--- src/rtl/l1_dram_arbiter.sv ---
`default_nettype none
// ============================================================================
// Module      : l1_dram_arbiter
// Description : Shares one 256-bit DRAM port between the L1 D-cache (m0) and
//               the L1 I-cache (m1). Optional macro ARB_ROUND_ROBIN_EN selects
//               round-robin tie-breaking instead of fixed m0 priority.
// Revision    : 1.0 - initial release
// ============================================================================
module l1_dram_arbiter #(
    parameter int ADDR_WIDTH     = 32,
    parameter int MEM_DATA_WIDTH = 256
) (
    input  logic                      clk,
    input  logic                      rst,
    input  logic [ADDR_WIDTH-1:0]     m0_addr,
    input  logic                      m0_cs,
    input  logic                      m0_we,
    input  logic [MEM_DATA_WIDTH-1:0] m0_data_i,
    output logic                      m0_ack,
    output logic [MEM_DATA_WIDTH-1:0] m0_data_o,
    input  logic [ADDR_WIDTH-1:0]     m1_addr,
    input  logic                      m1_cs,
    input  logic                      m1_we,
    input  logic [MEM_DATA_WIDTH-1:0] m1_data_i,
    output logic                      m1_ack,
    output logic [MEM_DATA_WIDTH-1:0] m1_data_o,
    output logic [ADDR_WIDTH-1:0]     dram_addr,
    output logic                      dram_cs,
    output logic                      dram_we,
    input  logic                      dram_ack,
    input  logic [MEM_DATA_WIDTH-1:0] dram_data_i,
    output logic [MEM_DATA_WIDTH-1:0] dram_data_o
);

    typedef enum logic [1:0] {
        IDLE = 2'd0,
        BUSY = 2'd1,
        DONE = 2'd2
    } state_t;

    state_t                    r_state;
    state_t                    w_state_nxt;
    logic                      r_owner;
    logic                      w_owner_nxt;
    logic [MEM_DATA_WIDTH-1:0] r_line;
    logic [MEM_DATA_WIDTH-1:0] w_line_nxt;
    logic [ADDR_WIDTH-1:0]     w_addr_nxt;
    logic [MEM_DATA_WIDTH-1:0] w_wdata_nxt;
    logic                      w_cs_nxt;
    logic                      w_we_nxt;
    logic                      w_ack0_nxt;
    logic                      w_ack1_nxt;
    logic                      w_grant1;

`ifdef ARB_ROUND_ROBIN_EN
    // r_last names the requester granted most recently; resets to m1 so m0 wins the first tie
    logic r_last;
    logic w_last_nxt;

    assign w_grant1 = m1_cs & (~m0_cs | ~r_last);

    always_ff @(posedge clk or negedge rst) begin
        if (!rst) begin
            r_last <= 1'b1;
        end else begin
            r_last <= w_last_nxt;
        end
    end
`else
    assign w_grant1 = m1_cs & ~m0_cs;
`endif

    always_comb begin
        w_state_nxt = r_state;
        w_owner_nxt = r_owner;
        w_line_nxt  = r_line;
        w_addr_nxt  = dram_addr;
        w_wdata_nxt = dram_data_o;
        w_cs_nxt    = dram_cs;
        w_we_nxt    = dram_we;
        w_ack0_nxt  = 1'b0;
        w_ack1_nxt  = 1'b0;
`ifdef ARB_ROUND_ROBIN_EN
        w_last_nxt  = r_last;
`endif
        case (r_state)
            IDLE: begin
                if (m0_cs || m1_cs) begin
                    w_owner_nxt = w_grant1;
                    w_addr_nxt  = w_grant1 ? m1_addr   : m0_addr;
                    w_we_nxt    = w_grant1 ? m1_we     : m0_we;
                    w_wdata_nxt = w_grant1 ? m1_data_i : m0_data_i;
                    w_cs_nxt    = 1'b1;
                    w_state_nxt = BUSY;
                end
            end
            BUSY: begin
                if (dram_ack) begin
                    w_cs_nxt    = 1'b0;
                    w_state_nxt = DONE;
                    // Ack is registered here so it is high for exactly the DONE cycle
                    w_ack0_nxt  = ~r_owner;
                    w_ack1_nxt  = r_owner;
                    if (!dram_we) begin
                        w_line_nxt = dram_data_i;
                    end
                end
            end
            DONE: begin
                w_state_nxt = IDLE;
`ifdef ARB_ROUND_ROBIN_EN
                w_last_nxt  = r_owner;
`endif
            end
            default: begin
                w_state_nxt = IDLE;
                w_cs_nxt    = 1'b0;
            end
        endcase
    end

    always_ff @(posedge clk or negedge rst) begin
        if (!rst) begin
            r_state     <= IDLE;
            r_owner     <= 1'b0;
            r_line      <= '0;
            dram_addr   <= '0;
            dram_data_o <= '0;
            dram_cs     <= 1'b0;
            dram_we     <= 1'b0;
            m0_ack      <= 1'b0;
            m1_ack      <= 1'b0;
        end else begin
            r_state     <= w_state_nxt;
            r_owner     <= w_owner_nxt;
            r_line      <= w_line_nxt;
            dram_addr   <= w_addr_nxt;
            dram_data_o <= w_wdata_nxt;
            dram_cs     <= w_cs_nxt;
            dram_we     <= w_we_nxt;
            m0_ack      <= w_ack0_nxt;
            m1_ack      <= w_ack1_nxt;
        end
    end

    assign m0_data_o = r_line;
    assign m1_data_o = r_line;

endmodule
`default_nettype wire
--- config.mk ---
export PLATFORM = asap7
export DESIGN_NAME = l1_dram_arbiter
export DESIGN_NICKNAME = d
export VERILOG_FILES = /design/src/rtl/l1_dram_arbiter.sv
export SDC_FILE = /design/constraint.sdc
export NUM_CORES = 1
export LEC_CHECK = 0
export ABC_AREA = 1
export BUFFER_PORTS_ARGS = -buffer_cell BUFx2_ASAP7_75t_R
export CORE_AREA = 1.5 1.5 54.9 55.1
export CORNER = BC
export DETAILED_ROUTE_END_ITERATION = 8
export DIE_AREA = 0 0 56.4 56.6
export PLACE_DENSITY_LB_ADDON = 0.25
export SYNTH_ARGS = -nofsm -noshare
export SYNTH_HDL_FRONTEND = slang
export SYNTH_SLANG_ARGS = --single-unit
--- constraint.sdc ---
# times in ps, capacitances in fF
create_clock -name clk -period 228 [get_ports clk]
set_input_delay 11.4 -clock clk [delete_from_list [all_inputs] [get_ports clk]]
set_output_delay 11.4 -clock clk [all_outputs]
set_load 5 [all_outputs]
==> results of run 1 <==
critical path, stage by stage, from the launching register on:
cell,delay [ps]
DFFASRHQNx1,55
BUFx3,23
NAND2x2,12
NOR2x2,12
BUFx6f,16
BUFx6f,26
NAND2x1,18
BUFx2,16
OAI21x1,6
BUFx2,14
sequential cells by signal (all words and copies together), names as in the netlist:
signal,cells
r_state,2
dram_cs,1
dram_data_o,256
m0_data_o,256
dram_addr,32
dram_we,1
r_owner,1
m1_ack,1
m0_ack,1
timing repair:
item,CTS,global route
hold buffers,1284,1544
endpoints found under the setup margin,2,27
endpoints found under the hold margin,836,546
setup buffers,1,8
pin swaps,0,4
cloned,0,2
cell families (layout without fill, tap and decap cells):
kind of cell / count (synthesis) / count (layout) / share of synthesized area (%)
simple gates: 1099 / 1099 / 22.41
flops: 551 / 551 / 40.73
compound gates: 1128 / 1128 / 24.01
other cells: 1 / 551 / 0.008530
buf+inv: 1114 / 5331 / 12.84
metal layers:
metal	GRT usage, %	vias to the layer above	part of all wire, %	wire length (um)
M1	-	20900	-	-
M2	21.27	32230	34	10000
M6	0.08657	2	0.12	36
M4	6.075	1128	14	4265
M7	0	-	0	0
M5	5.605	12	8.7	2583
M3	18.35	4651	43	12810
power by group:
| part | leakage, nW | internal [mW] | switching (mW) |
|---|---|---|---|
| registers | 65.6 | 6.47 | 0.531 |
| logic | 359 | 7.03 | 14.2 |
| clock network | 19.0 | 2.37 | 1.53 |
cell usage in the layout (no fill, tap or decap), types with 4 or more instances in the layout:
cell type | Yosys | final
BUFx2 | 536 | 4474
BUFx8 | 0 | 8
BUFx6f | 0 | 104
BUFx12 | 0 | 4
TIEHIx1 | 1 | 551
AO21x1 | 291 | 291
OAI21x1 | 580 | 580
AOI21x1 | 256 | 256
INVx1 | 551 | 548
BUFx24 | 0 | 36
BUFx3 | 15 | 132
NAND2x1 | 291 | 290
NOR2x1 | 550 | 547
BUFx16f | 0 | 7
NOR3x1 | 256 | 255
DFFASRHQNx1 | 551 | 551
INVx3 | 0 | 4
through the flow:
step / std cells / area [um2] / TNS [ps] / hold WS (ps)
floorplan: 4443 / 536.9 / 0 / -5.504
global placement: 6354 / 660.9 / 0 / 20.87
detailed placement: 6354 / 660.9 / 0 / 20.79
CTS: 7702 / 773.9 / 0 / -81.28
global route: 9256 / 888.4 / -4.772 / -47.92
finish: 9256 / 888.4 / 0 / -37.10
cell type report:
class                           count  area, um2
Clock buffer                       55      18.17
Clock inverter                      8     0.9185
Fill cell                       13680       1964
Inverter                          552      24.28
Multi-Input combinational cell   2227      238.5
Sequential cell                   551      208.9
Tap cell                          596      17.38
Tie cell                          551      24.10
Timing Repair Buffer             4716      356.1
worst min-delay path by stage:
stage / startpoint / to / slack, ps / cells past startpoint
2_1_floorplan: rst / dram_addr[0] / -6 / 0
3_3_place_gp: rst / dram_data_o[37] / 21 / 1
3_5_place_dp: rst / dram_data_o[37] / 21 / 1
4_1_cts: m0_data_i[181] / dram_data_o[181] / -81 / 4
5_1_grt: m0_data_i[197] / dram_data_o[197] / -48 / 4
6_report: m0_addr[6] / dram_addr[6] / -37 / 4
==> metrics.md, run 1 <==
| Metric | Value |
|---|---|
| Asr flop ratio synth | `100.0%` |
| Top-count cell post-synth | `OAI21x1` |
| CTS Buf Count | `36` |
| Util after Layout | `31.15%` |
| Initial DRC count | `791` |
| Worst skew pair latency | `77 ps` |
| Register-to-Register Path Depth | `9` |
| CP required | `298 ps` |
| Hold WS | `-37.10 ps` |
| Routed wire length | `29.69 mm` |
| Minimum clock period | `223.9 ps` |
| Tot Pwr | `approximately 32 mW` |
| CP endpoint kind | `flop` |
| Seq/Total Area, Yosys | `40.73%` |
| Critical path arrival | `294 ps` |
| R2R setup slack | `4 ps` |
| Unique cell type count in the Yosys netlist | `16` |
| Core area | `between 2000 and 3000 um2` |
| Post-Place Worst Slack | `17.92 ps` |
| Failing checks | `hold timing` |
| Gp weighted congestion | `0.6157` |
| Warnings from Yosys | `1` |
| Die W | `56.40 um` |
| Vias in the first global route | `approximately 46000` |
| Relative slew slack | `between 50 and 60%` |
| Period utilisation layout | `a little over nine tenths` |
| Largest net degree at the start of global routing | `70` |
| Critical Path Source | `r_state[1]` |
| First-pass GRT wire length | `~38 mm` |
| Worst Setup Slack, final | `just over 4 ps` |
| GRT Residual Overflow | `0` |
| Clock Skews | `8.043 ps` |
| Die ar. | `3192 um2` |
| # diodes | `0` |
| Worst Setup EP | `dram_data_o[200]` |
| Initial Util | `17.98%` |
| Layout area overhead | `73.24%` |
| R2r startpoint | `r_state[1]` |
| Num rows | `around 200` |
| Share of layout cells above drive strength 1 | `55.31%` |
| Ys flop type | `DFFASRHQNx1` |
| Top cell type's share of synthesized area | `approximately two fifths` |
| Global Route Usage Sum | `10.33%` |
| Fmax | `4467 MHz` |
| RSZ-0062 raised after global routing | `true` |
| HPWL after DPL | `23.99 mm` |
| Max-slew violation count | `0` |
| Reg2reg end | `dram_data_o[200]` |
| CTS tree | `done` |
| Hold WC Path Type | `in -> reg` |
| Buffers on Ports | `1642` |
| PwrDens | `36190 nW/um2` |
| Final setup viols | `0` |
| H-tree levels | `2` |
| Total number of vias | `58930` |
| Static leakage | `443.9 nW` |
| DIE HEIGHT | `~57 um` |
| CTS max path bufs | `3` |
| Synth Area per Inst | `0.1317 um2` |
| DRT Pass-1 Iters | `4` |
| Reg clk slew, reported paths | `13 ps` |
| CP Max Fanout | `23` |
| FF+latch count, synth | `roughly 550` |
| Vias/cell | `6.366` |
| Synthesized area | `512.8 um2` |
| Wire per inst | `3.208 um` |
| Largest cells by area after synthesis | `DFFASRHQNx1 41%, OAI21x1 13%, NOR2x1 9.4%, NOR3x1 8.0%, BUFx2 7.6%` |
| Crit Path Class | `reg -> reg` |
| Final hold vios | `about 370` |
| Startpoint types | `flop` |
| Number of max-cap violations | `0` |
| # clock sinks | `between 500 and 600` |
| Top cells by count, synth | `580 x OAI21x1, 551 x DFFASRHQNx1, 551 x INVx1` |
| Worst-Margin Slew | `141.4 ps` |
| Status | `finished with violations` |
| DRC | `0` |
| Max VDD drop | `18510 uV` |
| Post-route ant nets | `0` |
| I/O Pins | `1643` |
| Clock Tree Root | `BUFx16f` |
| Leading area contributor after synthesis | `DFFASRHQNx1` |
| Final #Nets | `9474` |
| Syn Inst Count | `3893` |
No activity file was read; power rests on OpenSTA's default activity.
==> run 2: changes to the inputs <==
Settings changed: CTS_BUF_LIST set to BUFx16f_ASAP7_75t_R.
==> metrics.md, run 2 (same netlist as run 1, synthesis figures left out) <==
| Metric | Value |
|---|---|
| Max VDD drop | `14940 uV (-19%)` |
| Startpoint types | `flop` |
| Initial Util | `17.98% (unchanged)` |
| Final hold vios | `265 (-29%)` |
| Worst-Margin Slew | `259.4 ps (+118.0 ps)` |
| Combinational fraction of design power | `68.1% (+2.0 points)` |
| Crit Path Class | `reg -> reg` |
| Commonest cells after routing, fill and taps aside | `4469 x BUFx2, 580 x OAI21x1, 556 x INVx1, 551 x DFFASRHQNx1, 551 x TIEHIx1` |
| CP endpoint kind | `flop` |
| Buffers on Ports | `1642 (unchanged)` |
| Reg clk slew, reported paths | `15 ps (+2 ps)` |
| CTS max path bufs | `3 (unchanged)` |
| First-pass GRT wire length | `37.59 mm (about the same)` |
| Reg power frac | `22.2% (+0.4 points)` |
| Max-slew violation count | `0 (unchanged)` |
| # clock sinks | `551 (unchanged)` |
| Num rows | `198 (unchanged)` |
| Fmax | `4530 MHz (+1.4%)` |
| Clock Skews | `8.153 ps (+0.1100 ps)` |
| DRC | `0 (unchanged)` |
| Crit path largest cell delay | `55 ps (about the same)` |
| Post-route ant nets | `0 (unchanged)` |
| CTS Buf Count | `36 (unchanged)` |
| DIE HEIGHT | `56.60 um (unchanged)` |
| Buf+Inv Stages, Crit Path | `3 (-2)` |
| Commonest non-fill, non-tap cell in the layout | `BUFx2` |
| Final setup viols | `0 (unchanged)` |
| # diodes | `0 (unchanged)` |
| Clock power share | `9.7% (-2.4 points)` |
| Die W | `56.40 um (unchanged)` |
| Gp weighted congestion | `0.6157 (unchanged)` |
| CTS tree | `done` |
| RSZ-0062 raised after global routing | `true` |
| Fin area | `883.5 um2 (-0.55%)` |
| Wire per inst | `3.207 um (about the same)` |
| Largest net degree at the start of global routing | `70 (unchanged)` |
| Static leakage | `439.7 nW (-0.95%)` |
| Core area | `2852 um2 (unchanged)` |
| Relative slew slack | `18.95% (-37 points)` |
| Worst Setup Slack, final | `7.264 ps (+3.151 ps)` |
| CP max-delay cell | `DFFASRHQNx1` |
| Minimum clock period | `220.7 ps (-3.151 ps)` |
| Clock Tree Root | `BUFx16f` |
| Critical path arrival | `286 ps (-8 ps)` |
| Vias in the first global route | `45910 (-0.074%)` |
| CP required | `294 ps (-5 ps)` |
| Worst skew pair latency | `72 ps (-5 ps)` |
| Status | `finished with violations` |
| Setup_tns | `0 ps (unchanged)` |
| Power Internal | `15.19 mW (-4.3%)` |
| Failing checks | `hold timing` |
| Share of layout cells above drive strength 1 | `55.22% (-0.094 points)` |
| Worst-path cell chain | `BUFx3 > NAND2x2 > NOR2x2 > BUFx6f > BUFx3 > NAND2x1 > OAI21x1` |
| H-tree levels | `2 (unchanged)` |
| DRT Pass-1 Iters | `4 (unchanged)` |
| Layout area overhead | `72.29%` |
| Fillers | `13770 (+0.59%)` |
| PwrDens | `35650 nW/um2 (-1.5%)` |
| I/O Pins | `1643 (unchanged)` |
| Routed wire length | `29.69 mm (about the same)` |
| Number of max-cap violations | `0 (unchanged)` |
| Post-DP Area | `660.9 um2 (unchanged)` |
| Period utilisation layout | `96.81% (-1.4 points)` |
| Vias/cell | `6.339 (-0.43%)` |
| GRT Residual Overflow | `0 (unchanged)` |
| Util after Layout | `30.98% (-0.17 points)` |
| Total number of vias | `58690 (-0.41%)` |
| Sw frac | `51.77% (+1.1 points)` |
| Critical path's top delay family | `buffers and inverters` |
| Die ar. | `3192 um2 (unchanged)` |
| Hold WC Path Type | `in -> reg` |
| Global Route Usage Sum | `10.33% (about the same)` |
| Initial DRC count | `705 (-11%)` |
| CP Max Fanout | `19 (-17%)` |
| Final #Nets | `9476 (+0.021%)` |
| Net switching power | `16.31 mW (+0.18%)` |
| Hold WS | `-36.06 ps (+1.041 ps)` |
| Critical Path Most Common Cell | `BUFx3` |
| HPWL after DPL | `23.99 mm (unchanged)` |
| Post-Place Worst Slack | `17.92 ps (unchanged)` |
-- run 2: changes by cell type in the layout (fill, tap and decap cells not counted), moves of 3 or more --
cell	change
INVx2	+10
BUFx24	-32
BUFx12f	+3
BUFx4f	+3
BUFx12	-4
BUFx8	-7
INVx1	+8
BUFx6f	-5
BUFx2	-5
BUFx16f	+33
BUFx3	-3
-- run 2: timing repair --
item | in CTS | in global routing
cloned | 0 | 3
hold buffers | 1285 | 1544
setup buffers | 1 | 9
endpoints found under the setup margin | 2 | 70
resized for setup | 1 | 17
hold endpoints to repair | 782 | 524
pin swaps | 0 | 7
-- run 2: cell type report --
class	instances	area [um2]	area share [%]
timing repair buffer	4718	356.7	40.38
multi-input combinational	2227	238.4	26.99
sequential	551	208.9	23.64
inverter	552	24.28	2.748
tie	551	24.10	2.728
tap	596	17.38	1.967
clock buffer	37	11.87	1.343
clock inverter	26	1.852	0.2096
-- run 2: power by group through the flow --
stage	clock network, mW	logic (mW)	registers (mW)
6_report	3.05	21.4	7.00
5_1_grt	3.20	22.3	7.08
4_1_cts	3.10	20.4	7.00
3_5_place_dp	0	19.6	7.10
3_3_place_gp	0	19.5	7.09
2_1_floorplan	0	14.1	7.04
-- run 2: through the flow --
stage	hold WS (ps)	cells	total power, mW
after floorplan	-5.504	4443	21.12
after global routing	-45.17	9258	32.57
after global placement	20.87	6354	26.62
final	-36.06	9258	31.50
after CTS	-76.43	7703	30.50
after detailed placement	20.79	6354	26.66
-- run 2: worst register-to-register path: cells and delay by family (launching register included) --
kind            cells  stage delay, ps
flops               1              55
buf+inv             3             107
simple gates        3              49
compound gates      1               9
-- run 2: worst paths after layout --
check | slack [ps] | to | from | cells past startpoint
worst max register to register | 7 | dram_data_o[101] | r_state[1] | 7
min in group asynchronous | 31 | dram_addr[2] | rst | 6
max in group asynchronous | 53 | dram_data_o[94] | rst | 7
worst max-delay path | 7 | dram_data_o[101] | r_state[1] | 7
worst min register to register | 40 | m1_ack | r_owner | 1
worst min-delay path | -36 | dram_data_o[28] | m0_data_i[28] | 4
-- run 2: layer usage --
metal	vias to the layer above	global-route usage, %	wire length, um
M7	-	0	0
M6	2	0.08657	25
M5	8	5.735	2632
M4	1107	6.122	4324
M3	4664	18.25	12700
M2	32000	21.23	10010
M1	20910	-	-
==> run 3: changes to the inputs <==
Clock period 228 ps to 270 ps, I/O delays scaled along.
==> metrics.md, run 3 (same netlist as run 1, synthesis figures left out) <==
| Metric | Value |
|---|---|
| Status | `finished with violations` |
| Failing checks | `hold timing` |
| Final setup viols | `0 (unchanged)` |
| CP max-delay cell | `DFFASRHQNx1` |
| HPWL after DPL | `23.98 mm (about the same)` |
| Gp weighted congestion | `0.6167 (+0.16%)` |
| Setup_tns | `0 ps (unchanged)` |
| Routed wl M3 | `12.79 mm (+0.68%)` |
| Core area | `2852 um2 (unchanged)` |
| I/O Pins | `1643 (unchanged)` |
| Period utilisation layout | `96.62% (-0.19 points)` |
| Wl on M2 | `9.811 mm (-2.0%)` |
| Worst Setup Slack, final | `9.125 ps (+1.861 ps)` |
| Critical Path Source | `r_state[1]` |
| RSZ-0062 raised after global routing | `false` |
| Critical path arrival | `324 ps (+38 ps)` |
| Vias/cell | `6.354 (+0.24%)` |
| Worst skew pair latency | `69 ps (-2 ps)` |
| Initial DRC count | `837 (+19%)` |
| Clock power share | `9.3% (-0.4 points)` |
| Max-slew violation count | `0 (unchanged)` |
| Global Route Usage Sum | `10.45% (+0.13 points)` |
| Power Internal | `13.94 mW (-8.2%)` |
| CP endpoint kind | `flop` |
| Clock Skews | `5.937 ps (-2.216 ps)` |
| Max VDD drop | `13070 uV (-13%)` |
| Reg area | `208.9 um2 (unchanged)` |
| Hold WS | `-36.88 ps (-0.8196 ps)` |
| Worst-path cell chain | `NAND2x2 > BUFx6f > BUFx24 > OAI21x1 > OAI21x1 > BUFx2` |
| Final #Nets | `9402 (-0.78%)` |
| R2r startpoint | `r_state[1]` |
| DIE HEIGHT | `56.60 um (unchanged)` |
| Buffers on Ports | `1642 (unchanged)` |
| R2R setup slack | `9 ps (+2 ps)` |
| Net switching power | `14.15 mW (-13%)` |
| CP Max Fanout | `45 (+26)` |
| CTS tree | `done` |
| Critical Path Most Common Cell | `OAI21x1` |
| CP required | `334 ps (+40 ps)` |
| Sw frac | `50.37% (-1.4 points)` |
| Fillers | `14040 (+2.0%)` |
| Hold WC Path Type | `in -> reg` |
| Die ar. | `3192 um2 (unchanged)` |
| Reg clk slew, reported paths | `14 ps (about the same)` |
| Reg power frac | `21.1% (-1.1 points)` |
| Num rows | `198 (unchanged)` |
| Combinational fraction of design power | `69.6% (+1.5 points)` |
| CTS max path bufs | `3 (unchanged)` |
| Clock Tree Root | `BUFx16f` |
| Number of max-cap violations | `0 (unchanged)` |
| # clock sinks | `551 (unchanged)` |
| CTS Buf Count | `37 (+2.8%)` |
| Fmax | `3833 MHz (-15%)` |
| Share of layout cells above drive strength 1 | `54.85% (-0.37 points)` |
| # diodes | `0 (unchanged)` |
| GRT Residual Overflow | `0 (unchanged)` |
| Tot Pwr | `28.10 mW (-11%)` |
| Die W | `56.40 um (unchanged)` |
| DRT Pass-1 Iters | `4 (unchanged)` |
| Largest net degree at the start of global routing | `68 (-2.9%)` |
| PwrDens | `32140 nW/um2 (-9.8%)` |
| Crit Path Class | `reg -> reg` |
| Routed wire length | `29.84 mm (+0.47%)` |
| Util after Layout | `30.65% (-0.33 points)` |
| Hold path start | `m0_addr[24]` |
| Relative slew slack | `30.74% (+12 points)` |
| Minimum clock period | `260.9 ps (+40.14 ps)` |
| DR WL M4 | `4.534 mm (+4.9%)` |
| Crit path largest cell delay | `61 ps (+7 ps)` |
| DRC | `0 (unchanged)` |
| Worst-Margin Slew | `221.6 ps (-37.72 ps)` |
| Commonest cells after routing, fill and taps aside | `4447 x BUFx2, 580 x OAI21x1, 554 x INVx1, 551 x DFFASRHQNx1, 551 x TIEHIx1` |
| Wire per inst | `3.249 um (+1.3%)` |
| Vias in the first global route | `45740 (-0.38%)` |
| Static leakage | `429.8 nW (-2.3%)` |
| Post-route ant nets | `0 (unchanged)` |
| Total number of vias | `58350 (-0.57%)` |
| Startpoint types | `flop` |
| Post-Place Worst Slack | `48.78 ps (+30.86 ps)` |
| H-tree levels | `2 (unchanged)` |
| Footprint of the multi-input gates | `238.4 um2 (unchanged)` |
| First-pass GRT wire length | `37.90 mm (+0.82%)` |
| Commonest non-fill, non-tap cell in the layout | `BUFx2` |
| Final hold vios | `141 (-47%)` |
| Initial Util | `17.98% (unchanged)` |
| Layout area overhead | `70.46%` |
## run 3: cell types whose count changed in the layout (fill, tap and decap cells not counted), sizes merged
cell and change:
INV -1, CKINVDC +1, BUF -75
## run 3: repair_timing
action,CTS,global route
setup buffers,2,0
hold buffers,1277,1531
hold endpoints to repair,892,510
setup endpoints to repair,1,0
gates resized for setup,2,0
## run 3: layout make-up
| class | instances | area share [%] |
|---|---|---|
| clock buffer | 37 | 1.358 |
| inverter | 552 | 2.774 |
| tap | 596 | 1.988 |
| clock inverter | 26 | 0.2585 |
| sequential | 551 | 23.90 |
| tie | 551 | 2.757 |
| timing repair buffer | 4643 | 39.69 |
| multi-input combinational | 2227 | 27.28 |
## run 3: routing by layer
metal	global-route usage, %	share of wire [%]	vias up
M7	0	0	-
M6	0.2385	0.20	6
M5	5.812	8.8	18
M4	6.810	15	1101
M3	18.46	43	4612
M2	20.84	33	31860
M1	-	-	20760
## run 3: power by group through the flow
stage	Sequential, mW	Clock [mW]	Combinational [mW]
finish	5.92	2.61	19.6
global route	5.99	2.74	20.4
CTS	5.92	2.65	18.0
detailed placement	6.00	0	16.4
global placement	5.99	0	16.4
floorplan	5.95	0	11.9
## run 3: final timing paths
kind,endpoint,cells after the start
min in group asynchronous,dram_data_o[37],6
setup / recovery,dram_data_o[113],6
setup reg to reg,dram_data_o[113],6
hold / removal,dram_addr[24],4
hold reg to reg,m1_ack,1
max in group asynchronous,dram_data_o[177],8
## run 3: critical path: cells and delay by family (launching register included)
kind	cells	cell delay (ps)
flip-flops	1	61
AND/OR/NAND/NOR	1	13
buffers and inverters	3	64
AO/OA/AOI/OAI	2	47
## run 3: through the flow
| step | hold slack [ps] | cells | cell area (um2) |
|---|---|---|---|
| floorplan | -3.404 | 4443 | 536.9 |
| global placement | 17.95 | 6309 | 654.7 |
| detailed placement | 17.37 | 6309 | 654.7 |
| CTS | -63.12 | 7652 | 762.5 |
| global route | -46.17 | 9183 | 874.1 |
| finish | -36.88 | 9183 | 874.1 |
